### src/rtl/mcu_bus_pkg.sv
// Shared types and constants for the 8051 external-bus to CPLD register bridge.
package mcu_bus_pkg;

  localparam logic [7:0] BASE_P2_DEF = 8'h80;
  // ALE + RD_n + WR_n + P2[7:0] + P0[7:0]
  localparam int         PAD_W       = 19;

  typedef enum logic [2:0] {
    ST_IDLE    = 3'd0,
    ST_ADDR    = 3'd1,
    ST_WR_STB  = 3'd2,
    ST_WR_WAIT = 3'd3,
    ST_RD_ACT  = 3'd4,
    ST_SKIP    = 3'd5
  } state_e;

endpackage

### src/rtl/mcu_sync.sv
// Multi-flop synchroniser bank; the async reset loads rst_val_i so each bit
// can come out of reset at its idle pad level.
module mcu_sync #(
  parameter int W     = 1,
  parameter int DEPTH = 2
) (
  input  logic         clk_i,
  input  logic         rst_n_i,
  input  logic [W-1:0] rst_val_i,
  input  logic [W-1:0] d_i,
  output logic [W-1:0] q_o
);

  logic [DEPTH-1:0][W-1:0] stage_q, stage_d;

  always_comb begin
    stage_d = {stage_q[DEPTH-2:0], d_i};
  end

  always_ff @(posedge clk_i or negedge rst_n_i) begin
    if (!rst_n_i) stage_q <= {DEPTH{rst_val_i}};
    else          stage_q <= stage_d;
  end

  assign q_o = stage_q[DEPTH-1];

endmodule

### src/rtl/mcu_bus_bridge.sv
// 8051 multiplexed external bus to CPLD register-block bridge.
// state      | meaning
// IDLE       | waiting for an ALE falling edge
// ADDR       | address latched, waiting for RD_n/WR_n fall
// WR_STB     | one-clock register write strobe
// WR_WAIT    | write done, waiting for WR_n to return high
// RD_ACT     | register read, CPLD drives P0 until RD_n rises
// SKIP       | miss or contention, waiting for strobes to go high
module mcu_bus_bridge
  import mcu_bus_pkg::*;
#(
  parameter logic [7:0] BASE_P2     = BASE_P2_DEF,
  parameter int         SYNC_STAGES = 2
) (
  input  logic       clk_i,
  input  logic       rst_n_i,
  input  logic       mcu_ale_i,
  input  logic       mcu_rd_n_i,
  input  logic       mcu_wr_n_i,
  input  logic [7:0] mcu_p2_i8,
  input  logic [7:0] mcu_p0_i8,
  output logic [7:0] mcu_p0_o8,
  output logic       mcu_p0_oe_o,
  output logic       reg_cs_o,
  output logic       reg_wr_o,
  output logic       reg_rd_o,
  output logic [7:0] reg_addr_o8,
  output logic [7:0] reg_wrdat_o8,
  input  logic [7:0] reg_rddat_i8,
  output logic       bus_err_o
);

  localparam logic [PAD_W-1:0] PAD_IDLE = {1'b0, 1'b1, 1'b1, 8'h00, 8'h00};

  logic [PAD_W-1:0] pad_s;
  logic             ale_s, rd_s, wr_s;
  logic [7:0]       p2_s, p0_s;

  mcu_sync #(.W(PAD_W), .DEPTH(SYNC_STAGES)) u_sync (
    .clk_i    (clk_i),
    .rst_n_i  (rst_n_i),
    .rst_val_i(PAD_IDLE),
    .d_i      ({mcu_ale_i, mcu_rd_n_i, mcu_wr_n_i, mcu_p2_i8, mcu_p0_i8}),
    .q_o      (pad_s)
  );

  assign {ale_s, rd_s, wr_s, p2_s, p0_s} = pad_s;

  state_e     state_q, state_d;
  logic       ale_prev_q, rd_prev_q, wr_prev_q;
  logic       hit_q, hit_d, err_q, err_d;
  logic [7:0] addr_q, addr_d, wrdat_q, wrdat_d, p0_o_q;
  logic       ale_fall, rd_fall, wr_fall;

  assign ale_fall = ale_prev_q & ~ale_s;
  assign rd_fall  = rd_prev_q  & ~rd_s;
  assign wr_fall  = wr_prev_q  & ~wr_s;

  always_ff @(posedge clk_i or negedge rst_n_i) begin
    if (!rst_n_i) begin
      state_q    <= ST_IDLE;
      ale_prev_q <= 1'b0;
      rd_prev_q  <= 1'b1;
      wr_prev_q  <= 1'b1;
      hit_q      <= 1'b0;
      err_q      <= 1'b0;
      addr_q     <= 8'h00;
      wrdat_q    <= 8'h00;
      p0_o_q     <= 8'h00;
    end else begin
      state_q    <= state_d;
      ale_prev_q <= ale_s;
      rd_prev_q  <= rd_s;
      wr_prev_q  <= wr_s;
      hit_q      <= hit_d;
      err_q      <= err_d;
      addr_q     <= addr_d;
      wrdat_q    <= wrdat_d;
      p0_o_q     <= reg_rddat_i8;
    end
  end

  always_comb begin
    state_d = state_q;
    hit_d   = hit_q;
    err_d   = err_q;
    addr_d  = addr_q;
    wrdat_d = wrdat_q;
    // Contention overrides everything, including an in-flight read.
    if (!rd_s && !wr_s) begin
      err_d   = 1'b1;
      state_d = ST_SKIP;
    end else begin
      case (state_q)
        ST_IDLE, ST_ADDR: begin
          if (ale_fall) begin
            addr_d  = p0_s;
            hit_d   = (p2_s == BASE_P2);
            state_d = ST_ADDR;
          end else if (state_q == ST_ADDR && wr_fall) begin
            wrdat_d = p0_s;
            state_d = hit_q ? ST_WR_STB : ST_SKIP;
          end else if (state_q == ST_ADDR && rd_fall) begin
            state_d = hit_q ? ST_RD_ACT : ST_SKIP;
          end
        end
        ST_WR_STB:  state_d = ST_WR_WAIT;
        ST_WR_WAIT: if (wr_s) state_d = ST_IDLE;
        ST_RD_ACT:  if (rd_s) state_d = ST_IDLE;
        ST_SKIP:    if (rd_s && wr_s) state_d = ST_IDLE;
        default:    state_d = ST_IDLE;
      endcase
    end
  end

  always_comb begin
    reg_wr_o    = (state_q == ST_WR_STB);
    reg_rd_o    = (state_q == ST_RD_ACT);
    reg_cs_o    = reg_wr_o | reg_rd_o;
    mcu_p0_oe_o = reg_rd_o;
  end

  assign mcu_p0_o8    = p0_o_q;
  assign reg_addr_o8  = addr_q;
  assign reg_wrdat_o8 = wrdat_q;
  assign bus_err_o    = err_q;

endmodule

### config.mk
export PLATFORM = ihp-sg13g2
export DESIGN_NAME = mcu_bus_bridge
export DESIGN_NICKNAME = d
export VERILOG_FILES = /design/src/rtl/mcu_bus_pkg.sv /design/src/rtl/mcu_sync.sv /design/src/rtl/mcu_bus_bridge.sv
export SDC_FILE = /design/constraint.sdc
export NUM_CORES = 1
export LEC_CHECK = 0
export ABC_AREA = 1
export BUFFER_PORTS_ARGS = -buffer_cell sg13g2_buf_2
export CORE_ASPECT_RATIO = 1.4
export CORE_MARGIN = 22
export CORE_UTILIZATION = 30
export CTS_CLUSTER_DIAMETER = 40
export CTS_CLUSTER_SIZE = 5
export DETAILED_ROUTE_END_ITERATION = 8
export GPL_TIMING_DRIVEN = 0
export MAX_ROUTING_LAYER = Metal4
export PLACE_DENSITY_LB_ADDON = 0.05
export RECOVER_POWER = 50
export SLEW_MARGIN = 20
export SYNTH_ARGS = -nofsm -noshare
export SYNTH_HDL_FRONTEND = slang
export SYNTH_SLANG_ARGS = --single-unit
export TNS_END_PERCENT = 20
### constraint.sdc
create_clock -name clk_i -period 1.1 [get_ports clk_i]
set_clock_uncertainty 0.2 [all_clocks]
set_input_delay 0.22 -clock clk_i [delete_from_list [all_inputs] [get_ports clk_i]]
set_output_delay 0.22 -clock clk_i [all_outputs]
set_load 0.005 [all_outputs]
### ihp-sg13g2_excerpts/config.mk
# From ihp-sg13g2/config.mk (excerpt)
# A value set with ?= is a default, which the design's own settings replace.
export DONT_USE_CELLS += \
sg13g2_lgcp_1 \
sg13g2_sighold \
sg13g2_slgcp_1 \
sg13g2_dfrbp_2
export MIN_ROUTING_LAYER    ?= Metal2
export MAX_ROUTING_LAYER    ?= Metal5
### ihp-sg13g2_excerpts/tech.lef
# From ihp-sg13g2/lef/sg13g2_tech.lef (excerpt)
LAYER Metal2
  TYPE ROUTING ;
  DIRECTION VERTICAL ;
  PITCH 0.48 ;
  WIDTH 0.20 ;
END Metal2
LAYER Metal3
  TYPE ROUTING ;
  DIRECTION HORIZONTAL ;
  PITCH 0.42 ;
  WIDTH 0.20 ;
END Metal3
LAYER Metal4
  TYPE ROUTING ;
  DIRECTION VERTICAL ;
  PITCH 0.48 ;
  WIDTH 0.20 ;
END Metal4
LAYER Metal5
  TYPE ROUTING ;
  DIRECTION HORIZONTAL ;
  PITCH 0.42 ;
  WIDTH 0.20 ;
END Metal5
# From ihp-sg13g2/lef/sg13g2_stdcell.lef (excerpt)
SITE CoreSite
  CLASS CORE ;
  SIZE 0.48 BY 3.78 ;
END CoreSite
### ihp-sg13g2_excerpts/setRC.tcl
# From ihp-sg13g2/setRC.tcl (excerpt)
# Resistance in kohm and capacitance in pF, per um of wire. Final timing uses extracted values instead.
set_layer_rc -layer Metal2 -resistance 2.53519E-03 -capacitance 1.69121E-04
set_layer_rc -layer Metal3 -resistance 1.54329E-03 -capacitance 1.82832E-04
set_layer_rc -layer Metal4 -resistance 6.31424E-04 -capacitance 1.66454E-04
set_layer_rc -layer Metal5 -resistance 6.84051E-04 -capacitance 8.57431E-05
set_wire_rc -signal -resistance 2.07259E-03 -capacitance 1.73072E-04
set_wire_rc -clock -resistance 2.48603E-03 -capacitance 1.44812E-04
### ihp-sg13g2_excerpts/cells.lib
/* Excerpt of the cell library that the flow read, with its values unchanged. Cells: for some kinds
   of gate, the type with the most total area after synthesis of the first run. It also covers part
   of the worst setup path after layout of the first run. Delay tables are given for some arcs of
   that path. Other cells, attributes and tables are omitted. */
/* ihp-sg13g2/lib/sg13g2_stdcell_typ_1p20V_25C.lib */
library (sg13g2_stdcell_typ_1p20V_25C) {
  delay_model : table_lookup;
  capacitive_load_unit (1,pf);
  leakage_power_unit : "1pW";
  time_unit : "1ns";
  voltage_unit : "1V";
  nom_temperature : 25;
  nom_voltage : 1.2;
  operating_conditions (sg13g2_stdcell_typ_1p20V_25C) {
    process : 1;
    temperature : 25;
    voltage : 1.2;
  }
  lu_table_template (TIMING_DELAY_7x7ds1) {
    variable_1 : input_net_transition;
    variable_2 : total_output_net_capacitance;
  }
  cell (sg13g2_buf_2) {
    area : 9.072;
    pin (X) {
      direction : "output";
      function : "A";
      timing () {
        related_pin : "A";
        timing_sense : positive_unate;
        timing_type : combinational;
        cell_rise (TIMING_DELAY_7x7ds1) {
          index_1 ("0.0186, 0.0966, 0.174, 0.3294, 0.6408, 1.263, 2.5074");
          index_2 ("0.001, 0.0468, 0.078, 0.1296, 0.216, 0.36, 0.6");
          values ( \
            "0.0560683, 0.126202, 0.169967, 0.241918, 0.362315, 0.562233, 0.895548", \
            "0.0935084, 0.164723, 0.20844, 0.280341, 0.400506, 0.601202, 0.934418", \
            "0.117733, 0.190429, 0.234213, 0.306203, 0.42641, 0.626761, 0.960431", \
            "0.152792, 0.229717, 0.272788, 0.344359, 0.46425, 0.664215, 0.997503", \
            "0.200937, 0.287749, 0.330368, 0.401223, 0.520785, 0.719891, 1.05289", \
            "0.26609, 0.368462, 0.411913, 0.48229, 0.601108, 0.800279, 1.13212", \
            "0.354724, 0.48041, 0.528316, 0.600564, 0.719995, 0.917843, 1.24889" \
          );
        }
      }
    }
    pin (A) {
      direction : "input";
      capacitance : 0.00261926;
      rise_capacitance : 0.002663;
      fall_capacitance : 0.00257552;
    }
  }
  cell (sg13g2_dfrbpq_1) {
    area : 48.9888;
    cell_leakage_power : 510.516;
    pin (Q) {
      direction : "output";
      function : "IQ";
    }
    pin (CLK) {
      direction : "input";
      capacitance : 0.00276968;
      rise_capacitance : 0.00296935;
      fall_capacitance : 0.00253673;
    }
    pin (D) {
      direction : "input";
      capacitance : 0.00141962;
      rise_capacitance : 0.00140953;
      fall_capacitance : 0.00142972;
    }
    pin (RESET_B) {
      direction : "input";
      capacitance : 0.00508666;
      rise_capacitance : 0.00509659;
      fall_capacitance : 0.00507838;
    }
    ff (IQ,IQN) {
      clear : "RESET_B'";
      clocked_on : "CLK";
      next_state : "D";
    }
  }
  cell (sg13g2_dfrbpq_2) {
    area : 50.8032;
    pin (Q) {
      direction : "output";
      function : "IQ";
      timing () {
        related_pin : "CLK";
        timing_sense : non_unate;
        timing_type : rising_edge;
        cell_fall (TIMING_DELAY_7x7ds1) {
          index_1 ("0.0186, 0.0966, 0.174, 0.3294, 0.6408, 1.263, 2.5074");
          index_2 ("0.001, 0.0468, 0.078, 0.1296, 0.216, 0.36, 0.6");
          values ( \
            "0.166796, 0.229169, 0.264228, 0.321604, 0.417295, 0.576601, 0.841756", \
            "0.204373, 0.266674, 0.301771, 0.359087, 0.454836, 0.614001, 0.879566", \
            "0.229688, 0.291984, 0.327085, 0.384473, 0.480137, 0.639458, 0.904642", \
            "0.266348, 0.328652, 0.363775, 0.42114, 0.516847, 0.676008, 0.941281", \
            "0.317347, 0.379652, 0.414753, 0.472102, 0.567793, 0.727, 0.992259", \
            "0.386113, 0.448498, 0.483598, 0.540978, 0.636648, 0.795895, 1.06114", \
            "0.47277, 0.535037, 0.570129, 0.627507, 0.723248, 0.882508, 1.14765" \
          );
        }
      }
    }
    pin (CLK) {
      direction : "input";
      capacitance : 0.00277906;
      rise_capacitance : 0.00297907;
      fall_capacitance : 0.00254571;
    }
    pin (D) {
      direction : "input";
      capacitance : 0.00142328;
      rise_capacitance : 0.00141333;
      fall_capacitance : 0.00143324;
    }
    pin (RESET_B) {
      direction : "input";
      capacitance : 0.00513072;
      rise_capacitance : 0.00514108;
      fall_capacitance : 0.00512209;
    }
    ff (IQ,IQN) {
      clear : "RESET_B'";
      clocked_on : "CLK";
      next_state : "D";
    }
  }
  cell (sg13g2_inv_1) {
    area : 5.4432;
    cell_leakage_power : 63.0032;
    pin (Y) {
      direction : "output";
      function : "!(A)";
    }
    pin (A) {
      direction : "input";
      capacitance : 0.00286745;
      rise_capacitance : 0.0029192;
      fall_capacitance : 0.00281571;
    }
  }
  cell (sg13g2_inv_2) {
    area : 7.2576;
    pin (Y) {
      direction : "output";
      function : "!(A)";
      timing () {
        related_pin : "A";
        timing_sense : negative_unate;
        timing_type : combinational;
        cell_rise (TIMING_DELAY_7x7ds1) {
          index_1 ("0.0186, 0.0966, 0.174, 0.3294, 0.6408, 1.263, 2.5074");
          index_2 ("0.001, 0.0468, 0.078, 0.1296, 0.216, 0.36, 0.6");
          values ( \
            "0.0178818, 0.0843021, 0.127549, 0.198992, 0.318416, 0.517816, 0.849262", \
            "0.0336635, 0.126716, 0.171697, 0.243441, 0.362913, 0.562381, 0.893961", \
            "0.0413265, 0.160105, 0.210484, 0.285225, 0.40538, 0.604393, 0.936297", \
            "0.0504743, 0.212087, 0.275556, 0.362528, 0.490817, 0.692684, 1.02415", \
            "0.0607632, 0.287058, 0.372857, 0.486796, 0.641531, 0.862875, 1.20346", \
            "0.0707555, 0.383972, 0.507, 0.661913, 0.86813, 1.14253, 1.5285", \
            "0.0768273, 0.504002, 0.678295, 0.903117, 1.18919, 1.56176, 2.05379" \
          );
        }
      }
    }
    pin (A) {
      direction : "input";
      capacitance : 0.00567488;
      rise_capacitance : 0.0057764;
      fall_capacitance : 0.00557335;
    }
  }
  cell (sg13g2_nand2_1) {
    area : 7.2576;
    cell_leakage_power : 81.2456;
    pin (Y) {
      direction : "output";
      function : "!(A*B)";
    }
    pin (A) {
      direction : "input";
      capacitance : 0.00288593;
      rise_capacitance : 0.00292764;
      fall_capacitance : 0.00284422;
    }
    pin (B) {
      direction : "input";
      capacitance : 0.00297812;
      rise_capacitance : 0.00309603;
      fall_capacitance : 0.0028602;
    }
  }
  cell (sg13g2_nor2_1) {
    area : 7.2576;
    cell_leakage_power : 82.9235;
    pin (Y) {
      direction : "output";
      function : "!(A+B)";
    }
    pin (A) {
      direction : "input";
      capacitance : 0.00304068;
      rise_capacitance : 0.00301218;
      fall_capacitance : 0.00306918;
    }
    pin (B) {
      direction : "input";
      capacitance : 0.00291906;
      rise_capacitance : 0.00299277;
      fall_capacitance : 0.00284534;
    }
  }
  cell (sg13g2_o21ai_1) {
    area : 9.072;
    cell_leakage_power : 126.64;
    pin (Y) {
      direction : "output";
      function : "!((A1+A2)*B1)";
    }
    pin (A1) {
      direction : "input";
      capacitance : 0.00337155;
      rise_capacitance : 0.00346418;
      fall_capacitance : 0.00327892;
    }
    pin (A2) {
      direction : "input";
      capacitance : 0.0033406;
      rise_capacitance : 0.00352754;
      fall_capacitance : 0.00315366;
    }
    pin (B1) {
      direction : "input";
      capacitance : 0.00320963;
      rise_capacitance : 0.00329962;
      fall_capacitance : 0.00311964;
    }
  }
}
# Use of the excerpt's cells after synthesis of the first run
# cell_type n total_area_um2
set synth_cells_by_type {}
lappend synth_cells_by_type {dfrbpq_1 70 3429.2}
lappend synth_cells_by_type {nand2_1 33 239.5}
lappend synth_cells_by_type {o21ai_1 19 172.4}
lappend synth_cells_by_type {inv_1 21 114.3}
lappend synth_cells_by_type {nor2_1 5 36.3}
lappend synth_cells_by_type {buf_2 2 18.1}
lappend synth_cells_by_type {{other types (13)} 24 255.8}
lappend synth_cells_by_type {{all cells} 174 4265.7}

# Slew, load and delay along the final worst setup path of the first run
# Loads are pin plus wire capacitance. Wire resistance can move a delay away from a plain table lookup.
dict set report layout_path_start {
  kind {reg2out}
  launch_clock_arrival_ns 0.2886
}
# cell_type arc edges input_wire_delay_ns input_slew_ns output_load_pF cell_delay_ns
set layout_arcs {}
lappend layout_arcs {dfrbpq_2 {CLK to Q} {rise to fall} 0.0000 0.0276 0.0286 0.2084}
lappend layout_arcs {inv_2 {A to Y} {fall to rise} 0.0006 0.0565 0.0094 0.0401}
lappend layout_arcs {and3_1 {B to X} {rise to rise} 0.0000 0.0322 0.0060 0.1212}
lappend layout_arcs {buf_1 {A to X} {rise to rise} 0.0000 0.0423 0.0031 0.0660}
lappend layout_arcs {buf_2 {A to X} {rise to rise} 0.0000 0.0235 0.0083 0.0696}
dict set report layout_capture {
  t_arrival_ns 0.7947
  t_required_ns 0.6800
  slack_ns -0.1147
}

==> results of run 1 <==
-- worst max-delay path, cell delays in order (launching register included) --
cell and delay [ps]:
dfrbpq_2 210, inv_2 40, and3_1 120, buf_1 70
buf_2 70
-- report_power, final --
| group | internal, mW | switching (mW) | total [mW] |
|---|---|---|---|
| combinational | 0.550 | 0.424 | 0.974 |
| sequential | 3.91 | 0.129 | 4.04 |
| clock | 2.20 | 0.887 | 3.09 |
| total | 6.66 | 1.44 | 8.10 |
-- metrics by stage --
| step | utilization, % | hold slack [ps] |
|---|---|---|
| after floorplan | - | -16.4 |
| after global placement | 34.1 | -15.8 |
| after detailed placement | 34.8 | -15.8 |
| after CTS | 46.9 | 10.4 |
| after global routing | 47.9 | 19.0 |
| final | 47.9 | 5.96 |
-- cells in the final DEF (no fill, tap or decap) --
cell / n
nand2b_2: 1
nand2_2: 4
buf_8: 3
nand2b_1: 1
nor3_2: 1
nand2_1: 31
nor3_1: 1
nand3_1: 6
nor2b_1: 1
o21ai_1: 19
nor4_1: 2
buf_4: 1
dfrbpq_2: 3
dlygate4sd3_1: 46
inv_1: 29
and3_1: 1
nor2b_2: 1
nor2_2: 3
xnor2_1: 1
a21oi_1: 2
buf_1: 26
dfrbpq_1: 67
buf_2: 58
buf_16: 19
nor2_1: 4
inv_2: 2
-- area by class of cell --
type / instances / share of cell area [%]
sequential: 70 / 51.1
timing repair buffer: 132 / 23.3
clock buffer: 17 / 11.2
multi-input combinational: 79 / 10.3
inverter: 21 / 1.76
buffer: 4 / 1.49
clock inverter: 10 / 0.811
-- routing by layer --
layer   global-route usage [%]  share of wire [%]  up-vias
Metal5                       -                  0        -
Metal2                    10.8                 54      688
Metal4                       0               0.18        0
Metal3                    7.09                 45        4
Metal1                       -                  -      924
-- cell families after synthesis --
kind of cell,share of synthesized area [%]
xor+xnor,0.340
compound gates,4.47
flops,80.4
simple gates,11.0
buf+inv,3.83
-- what timing repair did --
| item | in CTS | in global routing |
|---|---|---|
| gates resized for setup | 16 | 10 |
| pin swaps | 7 | 7 |
| hold endpoints to repair | 46 | 0 |
| setup endpoints to repair | 24 | 32 |
| hold buffers | 46 | 0 |
| setup buffers | 7 | 8 |
-- how the worst max path moves through the flow --
stage	to	slack, ps	cells after the start
2_1_floorplan	reg_wrdat_o8[0]	40	6
3_3_place_gp	state_q[0]	-460	1
3_5_place_dp	reg_wrdat_o8[6]	-330	7
4_1_cts	reg_rd_o	-130	4
5_1_grt	reg_rd_o	-180	4
6_report	reg_rd_o	-110	4
-- state kept, by name, summed over array words and instances, names as in the netlist --
name            count
ale_prev_q          1
bus_err_o           1
hit_q               1
mcu_p0_o8           8
rd_prev_q           1
reg_addr_o8         8
reg_wrdat_o8        8
state_q             3
u_sync.q_o         19
u_sync.stage_d     19
wr_prev_q           1
==> out/metrics.csv, run 1 <==
metric,value,unit
Metal3 wire length,3540,um
Critical Path AT,790,ps
port bufs,57,
HP Class,flop to flop,
data required time of the worst path,680,ps
die width,145,um
worst r2r src,state_q[2],
pre-CTS setup slack,-331,ps
largest net degree at the start of global routing,17,
Cells after DPL,245,
# clock sinks,70,
syn_area_per_cell,24.5,um2
Metal4 routed WL,14,um
CP max FO,5,
Metal2 WL,4240,um
post-synth top area cell,dfrbpq_1,
hold path cells,0,
share of the synthesized area in the top cell type,80.4,%
gr ovfl total,0,
pins over their fanout limit,1,
finished layout cell area,6720,um2
final worst path period share,110,%
Crit. End Element,output port,
row cnt,37,
max-slew violations,0,
Die ar.,26800,um2
Post-Route Setup TNS,-1230,ps
initial antenna violation count,0,
worst setup margin,-115,ps
Slew HR,89.7,%
status,"finished, violations left",
Yosys reg bits,70,
Worst Hold Endpoint,ale_prev_q,
worst skew pair latency,290,ps
vias per cell,4.85,
RePlAce Congestion,0.697,
Core Region,14000,um2
max-capacitance violation count,0,
"Seq/Total Area, Yosys",80.4,%
Initial Util,30.4,%
"Top FF cell, synth",dfrbpq_1,
f_max,823,MHz
H-Tree Depth,4,
R2R depth,7,
CTS tree,built,
share of layout cells above drive strength 1,28.8,%
Final Hold Viols,0,
Worst R2R Setup Slack,-70,ps
Multi-input gate area,695,um2
Netlist Area Pre-Place,4270,um2
clk slew on worst S/H paths,30,ps
pwr dens,1210,nW/um2
area grow syn2layout,57.4,%
Ys Warns,1,
Die H,185,um
failing checks,"fanout limit, setup timing",
ANT nets after route,0,
vias,1616,
CP Class,flop to output port,
WL/cell,23.4,um
FF-to-FF End,reg_wrdat_o8[3],
cell count after synthesis,174,
Worst-Margin Slew,258,ps
Final min period,1210,ps
"top cells by count, synth","dfrbpq_1 (70), nand2_1 (33), inv_1 (21)",
n_taps,0,
# fillers,781,
Lkg Pwr,523,nW
Root Driver,buf_8,
RSZ-0062 raised after global routing,true,
"top cells by area, synth","dfrbpq_1 (80%), nand2_1 (5.6%), o21ai_1 (4.0%), inv_1 (2.7%), nand3_1 (1.3%)",
FF/Latch Area,3430,um2
CP Launch Type,flop,
diode count,0,
total power,8.10,mW
Max VDD drop,6.35,mV
library cells used by synthesis,19,
Top-Level Pins,58,
Post-Syn Nets,203,
Final #Nets,354,
CP startpoint,state_q[1],
DRC viols,0,
Initial DRT Pass Iterations,4,
Finished Layout Cells,333,
Hold Path Origin,u_sync.q_o[18],
most common cell in the netlist,dfrbpq_1,
clock buffer depth,2,
vias in the first global route,1805,
final setup vio count,23,
cell area after placement,4880,um2
DRT Wirelength,7790,um
initial DRC count,32,
first-pass GRT wire length,12200,um
Tot GR Track Use,6.08,%
detailed placement HPWL,5300,um
cts bufs inserted,17,
Note: power is estimated with default switching activity, not from simulation.
==> inputs of run 2 (changes only) <==
Clock period 1.1 ns to 1.6 ns, I/O delays scaled along.
==> out/metrics.csv, run 2 (synthesized netlist as in run 1, its figures left out) <==
metric,value,unit,change
status,"finished, violations left",,
failing checks,fanout limit,,
ANT nets after route,0,,unchanged
grt Metal3 use,7.06,%,-0.026 points
die width,145,um,unchanged
switching pwr,0.954,mW,-34%
max-capacitance violation count,0,,unchanged
gr ovfl total,0,,unchanged
detailed placement HPWL,5300,um,unchanged
Worst R2R Setup Slack,180,ps,+250 ps
CP Launch Type,flop,,
Worst-Margin Slew,262,ps,+3.99 ps
Final #Nets,339,,-4.2%
internal power,4.50,mW,-32%
DRC viols,0,,unchanged
Crit path buffers/inverters,2,,-1
Max stage delay on crit path,250,ps,+40 ps
Root Driver,buf_8,,
DRT Wirelength,7470,um,-4.1%
final setup vio count,0,,-100%
sequential fraction of design power,50.8,%,+0.9 points
Crit. path cell count,3,,-1
worst skew pair latency,290,ps,about the same
most frequent cells in the layout,"dfrbpq_1 (70), buf_2 (57), dlygate4sd3_1 (46)",,
share of layout cells above drive strength 1,24.8,%,-4.0 points
vias per cell,4.88,,+0.50%
Metal4 usage,0,%,unchanged
pre-CTS setup slack,98.4,ps,+429 ps
clock buffer depth,2,,unchanged
H-Tree Depth,4,,unchanged
first-pass GRT wire length,12000,um,-1.7%
RePlAce Congestion,0.697,,unchanged
Sw Ratio,17.5,%,-0.28 points
Metal2 GRT Util,10.5,%,-0.26 points
Tot GR Track Use,5.99,%,-0.089 points
Lkg Pwr,538,nW,+2.7%
row cnt,37,,unchanged
"most common cell after layout, fill and taps aside",dfrbpq_1,,
R2R depth,7,,unchanged
Crit. End Element,output port,,
clock share of power,38.8,%,+0.7 points
Initial Util,30.4,%,unchanged
Setup crit end,reg_wr_o,,
WL/cell,23.5,um,+0.39%
area grow syn2layout,50.8,%,
clk slew on worst S/H paths,30,ps,about the same
RSZ-0062 raised after global routing,false,,
FF-to-FF End,reg_wrdat_o8[6],,
Slew HR,89.5,%,-0.16 points
CP startpoint,state_q[1],,
Resized cells post-CTS,0,,-16
worst r2r src,state_q[2],,
Die H,185,um,unchanged
final worst path period share,91.0,%,
pwr dens,848,nW/um2,-30%
Final Hold Viols,0,,unchanged
initial antenna violation count,0,,unchanged
vias in the first global route,1777,,-1.6%
diode count,0,,unchanged
n_taps,0,,unchanged
Core Region,14000,um2,unchanged
total power,5.46,mW,-33%
f_max,687,MHz,
"Critical Path, Cell by Cell","inv_1, nor3_1, buf_2",,
worst setup margin,144,ps,+258 ps
vias,1551,,-4.0%
Top-Level Pins,58,,unchanged
CTS tree,built,,
final hold slack,5.67,ps,-0.290 ps
# clock sinks,70,,unchanged
port bufs,57,,unchanged
largest net degree at the start of global routing,17,,unchanged
Die ar.,26800,um2,unchanged
# Post-CTS Setup Buffers,0,,-7
max-slew violations,0,,unchanged
CP max FO,6,,+1
CP Class,flop to output port,,
Hold Path Origin,u_sync.q_o[18],,
HP Class,flop to flop,,
initial DRC count,20,,-38%
CP top delay family,flip-flops,,
Initial DRT Pass Iterations,2,,-2
combinational group share of total power,10.4,%,-1.6 points
Final min period,1460,ps,
data required time of the worst path,1080,ps,+400 ps
"Slowest-stage cell, CP",dfrbpq_1,,
Critical Path AT,940,ps,+150 ps
gr busiest metal,Metal2,,
cts bufs inserted,17,,unchanged
Max VDD drop,4.47,mV,-30%
pins over their fanout limit,1,,unchanged
==> run 2: what timing repair did <==
action | in CTS | in global routing
hold buffers | 46 | 0
setup endpoints to repair | 0 | 0
endpoints found under the hold margin | 46 | 0
==> run 2: worst min path at each step <==
stage	to	cells past startpoint	slack, ps
floorplan	u_sync.q_o[0]	0	-20
global placement	u_sync.q_o[6]	0	-20
detailed placement	u_sync.q_o[12]	0	-20
CTS	ale_prev_q	0	10
global route	ale_prev_q	0	20
finish	ale_prev_q	0	6
==> run 2: metrics by stage <==
stage	util [%]	instance area (um2)	setup TNS (ps)	cells
floorplan	-	4270	0	174
detailed placement	34.8	4880	0	245
global placement	34.1	4780	-2880	231
CTS	45.9	6440	0	318
finish	45.8	6430	0	318
global route	45.8	6430	0	318
==> run 2: per-layer routing <==
metal	part of all wire, %	routed length, um
Metal2	53	3970
Metal3	47	3490
Metal4	0.15	11
Metal5	0	0
==> run 2: power by group through the flow <==
stage          logic (mW)  clock network (mW)  registers, mW
2_1_floorplan       0.220                   0           2.78
3_3_place_gp        0.506                   0           2.80
3_5_place_dp        0.521                   0           2.79
4_1_cts             0.590                2.16           2.78
5_1_grt             0.654                2.23           2.79
6_report            0.568                2.12           2.77
==> run 2: cell type report <==
cell class	instances	area, um2
clock buffers	17	749
multi-input cells	79	670
fillers	788	7600
plain buffers	4	49.0
flip-flops and latches	70	3430
clock inverters	10	54.4
repair buffers	117	1370
inverters	21	114
==> inputs of run 3 (changes only) <==
Settings changed: ABC_AREA 1 to not set.
==> out/metrics.csv, run 3 <==
metric,value,unit,change
Final min period,1420,ps,-36.7 ps
Initial Util,30.9,%,+0.45 points
pins over their fanout limit,1,,unchanged
worst r2r src,u_sync.q_o[17],,
Final Hold Viols,3,,+3
"top cells by area, synth","dfrbpq_1 (83%), mux2_1 (7.0%), nor2_1 (1.2%), nand3b_1 (1.2%), a21oi_1 (0.87%)",,
die width,143,um,-0.94%
HP Class,flop to flop,,
data required time of the worst path,1610,ps,+530 ps
cell count after synthesis,134,,-23%
Worst Hold Endpoint,u_sync.q_o[14],,
Max VDD drop,12.0,mV,+170%
RePlAce Congestion,0.665,,-4.6%
total power,4.60,mW,-16%
final worst path period share,88.7,%,-2.3 points
Slew HR,88.2,%,-1.4 points
compound-gate portion of the synthesized area,2.27,%,-2.2 points
syn_area_per_cell,31.0,um2,+26%
hold path cells,0,,unchanged
port bufs,57,,unchanged
Cells after DPL,204,,-17%
Initial DRT Pass Iterations,4,,+2
Yosys reg bits,70,,unchanged
clk slew on worst S/H paths,30,ps,about the same
CP Class,flop to flop,,
CP Launch Type,flop,,
"Critical Path, Cell by Cell","nand2_1, and3_1, a221oi_1, a21oi_1, a21o_1",,
Critical Path AT,1430,ps,+490 ps
Die ar.,26300,um2,-2.0%
Die H,183,um,-1.0%
library cells used by synthesis,22,,+3
Metal4 routed WL,6,um,-45%
largest net degree at the start of global routing,17,,unchanged
Core Region,13500,um2,-4.1%
DRT Wirelength,7040,um,-5.7%
"top cells by count, synth","dfrbpq_1 (70), mux2_1 (16), nor2_1 (7)",,
most common cell in the netlist,dfrbpq_1,,
initial antenna violation count,0,,unchanged
Top-Level Pins,58,,unchanged
clock buffer depth,2,,unchanged
Tot GR Track Use,5.64,%,-0.35 points
FF-to-FF End,state_q[0],,
Metal3 wire length,2990,um,-14%
most frequent cells in the layout,"dfrbpq_1 (70), buf_2 (59), dlygate4sd3_1 (43)",,
R2R depth,5,,-2
Lkg Pwr,520,nW,-3.4%
WL/cell,25.7,um,+9.4%
share of the synthesized area in the top cell type,82.6,%,+2.2 points
Post-Route Setup TNS,0,ps,unchanged
H-Tree Depth,4,,unchanged
pwr dens,778,nW/um2,-8.3%
Worst-Margin Slew,297,ps,+34.5 ps
vias,1343,,-13%
CTS tree,built,,
Ys Warns,1,,unchanged
post-synthesis mux area share,6.99,%,+7.0 points
final setup vio count,0,,unchanged
worst skew pair latency,330,ps,+40 ps
# Post-CTS Setup Buffers,0,,unchanged
Post-Syn Nets,163,,-20%
vias in the first global route,1567,,-12%
status,"finished, violations left",,
largest family of logic cells by synthesized area,multiplexers,,
Metal2 WL,4050,um,+2.0%
# clock sinks,70,,unchanged
post-synthesis simple-gate area fraction,6.42,%,-4.5 points
final hold slack,-4.49,ps,-10.2 ps
n_taps,0,,unchanged
max-capacitance violation count,0,,unchanged
CP max FO,6,,unchanged
max-slew violations,0,,unchanged
Worst R2R Setup Slack,180,ps,about the same
detailed placement HPWL,5080,um,-4.2%
"most common cell after layout, fill and taps aside",dfrbpq_1,,
cts bufs inserted,17,,unchanged
share of layout cells above drive strength 1,28.1,%,+3.3 points
diode count,0,,unchanged
ANT nets after route,0,,unchanged
"Slowest-stage cell, CP",a221oi_1,,
Root Driver,buf_4,,
Finished Layout Cells,274,,-14%
gr ovfl total,0,,unchanged
DRC viols,0,,unchanged
RSZ-0062 raised after global routing,false,,
initial DRC count,70,,+250%
first-pass GRT wire length,10800,um,-10%
vias per cell,4.90,,+0.49%
"Seq/Total Area, Yosys",82.6,%,+2.2 points
Max stage delay on crit path,280,ps,+30 ps
post-synth top area cell,dfrbpq_1,,
Crit. End Element,flop,,
area grow syn2layout,42.4,%,
f_max,704,MHz,+2.6%
Final #Nets,295,,-13%
"Top FF cell, synth",dfrbpq_1,,
Hold Path Origin,u_sync.stage_d[33],,
Netlist Area Pre-Place,4150,um2,-2.7%
XOR/XNOR share of the synthesized area,0.350,%,+0.0094 points
row cnt,36,,-2.7%
failing checks,"hold timing, fanout limit",,
[run 3: cell types whose count changed after synthesis, sizes merged, moves of 2 or more]
cell | before | now
a21o | 0 | 2
a21oi | 2 | 4
and2 | 0 | 3
inv | 21 | 6
mux2 | 0 | 16
nand2 | 35 | 6
nand3 | 6 | 0
nand3b | 0 | 4
o21ai | 19 | 2
[run 3: worst max-delay path by stage]
| stage | endpoint | slack (ps) | startpoint |
|---|---|---|---|
| floorplan | state_q[0] | 410 | state_q[0] |
| global placement | reg_addr_o8[6] | 20 | rst_n_i |
| detailed placement | reg_wrdat_o8[2] | 110 | state_q[2] |
| CTS | reg_wrdat_o8[3] | 80 | state_q[2] |
| global route | reg_addr_o8[0] | 60 | u_sync.q_o[17] |
| finish | state_q[0] | 180 | u_sync.q_o[17] |
[run 3: power by group]
part	switching, mW	total (mW)	internal (mW)
sequential	0.0958	2.78	2.68
clock	0.466	1.24	0.770
combinational	0.225	0.579	0.355
[run 3: cells by family after synthesis]
family,after synthesis
compound gates,9
flops,70
mux,16
xor+xnor,1
simple gates,29
buf+inv,9
[run 3: cell type report]
class / count / area, um2
Buffer: 3 / 23.6
Sequential cell: 70 / 3430
Multi-Input combinational cell: 55 / 662
Inverter: 6 / 32.7
Clock buffer: 17 / 392
Timing Repair Buffer: 113 / 1320
Fill cell: 778 / 7550
Clock inverter: 10 / 54.4
[run 3: routing by layer]
| layer | vias to the layer above | global-route usage, % | part of all wire, % |
|---|---|---|---|
| Metal1 | 775 | - | - |
| Metal2 | 566 | 10.3 | 57 |
| Metal3 | 2 | 6.42 | 42 |
| Metal4 | 0 | 0 | 0.085 |
| Metal5 | - | - | 0 |
[run 3: repair_timing]
| item | 4_1_cts | 5_1_grt |
|---|---|---|
| resized for setup | 0 | 1 |
| hold buffers | 43 | 0 |
| endpoints found under the hold margin | 43 | 0 |
| endpoints found under the setup margin | 0 | 7 |
[run 3: metrics by stage]
step,setup slack (ps),cell area (um2),utilization [%]
after floorplan,411,4150,-
after global placement,19.8,4670,34.7
after detailed placement,107,4760,35.4
after CTS,83.3,5910,43.9
after global routing,62.2,5910,43.9
final,180,5910,43.9
[run 3: worst max-delay path: cells and delay by family, from the launching register on]
family / cells / cell delay, ps
compound gates: 3 / 540
simple gates: 2 / 330
flops: 1 / 230
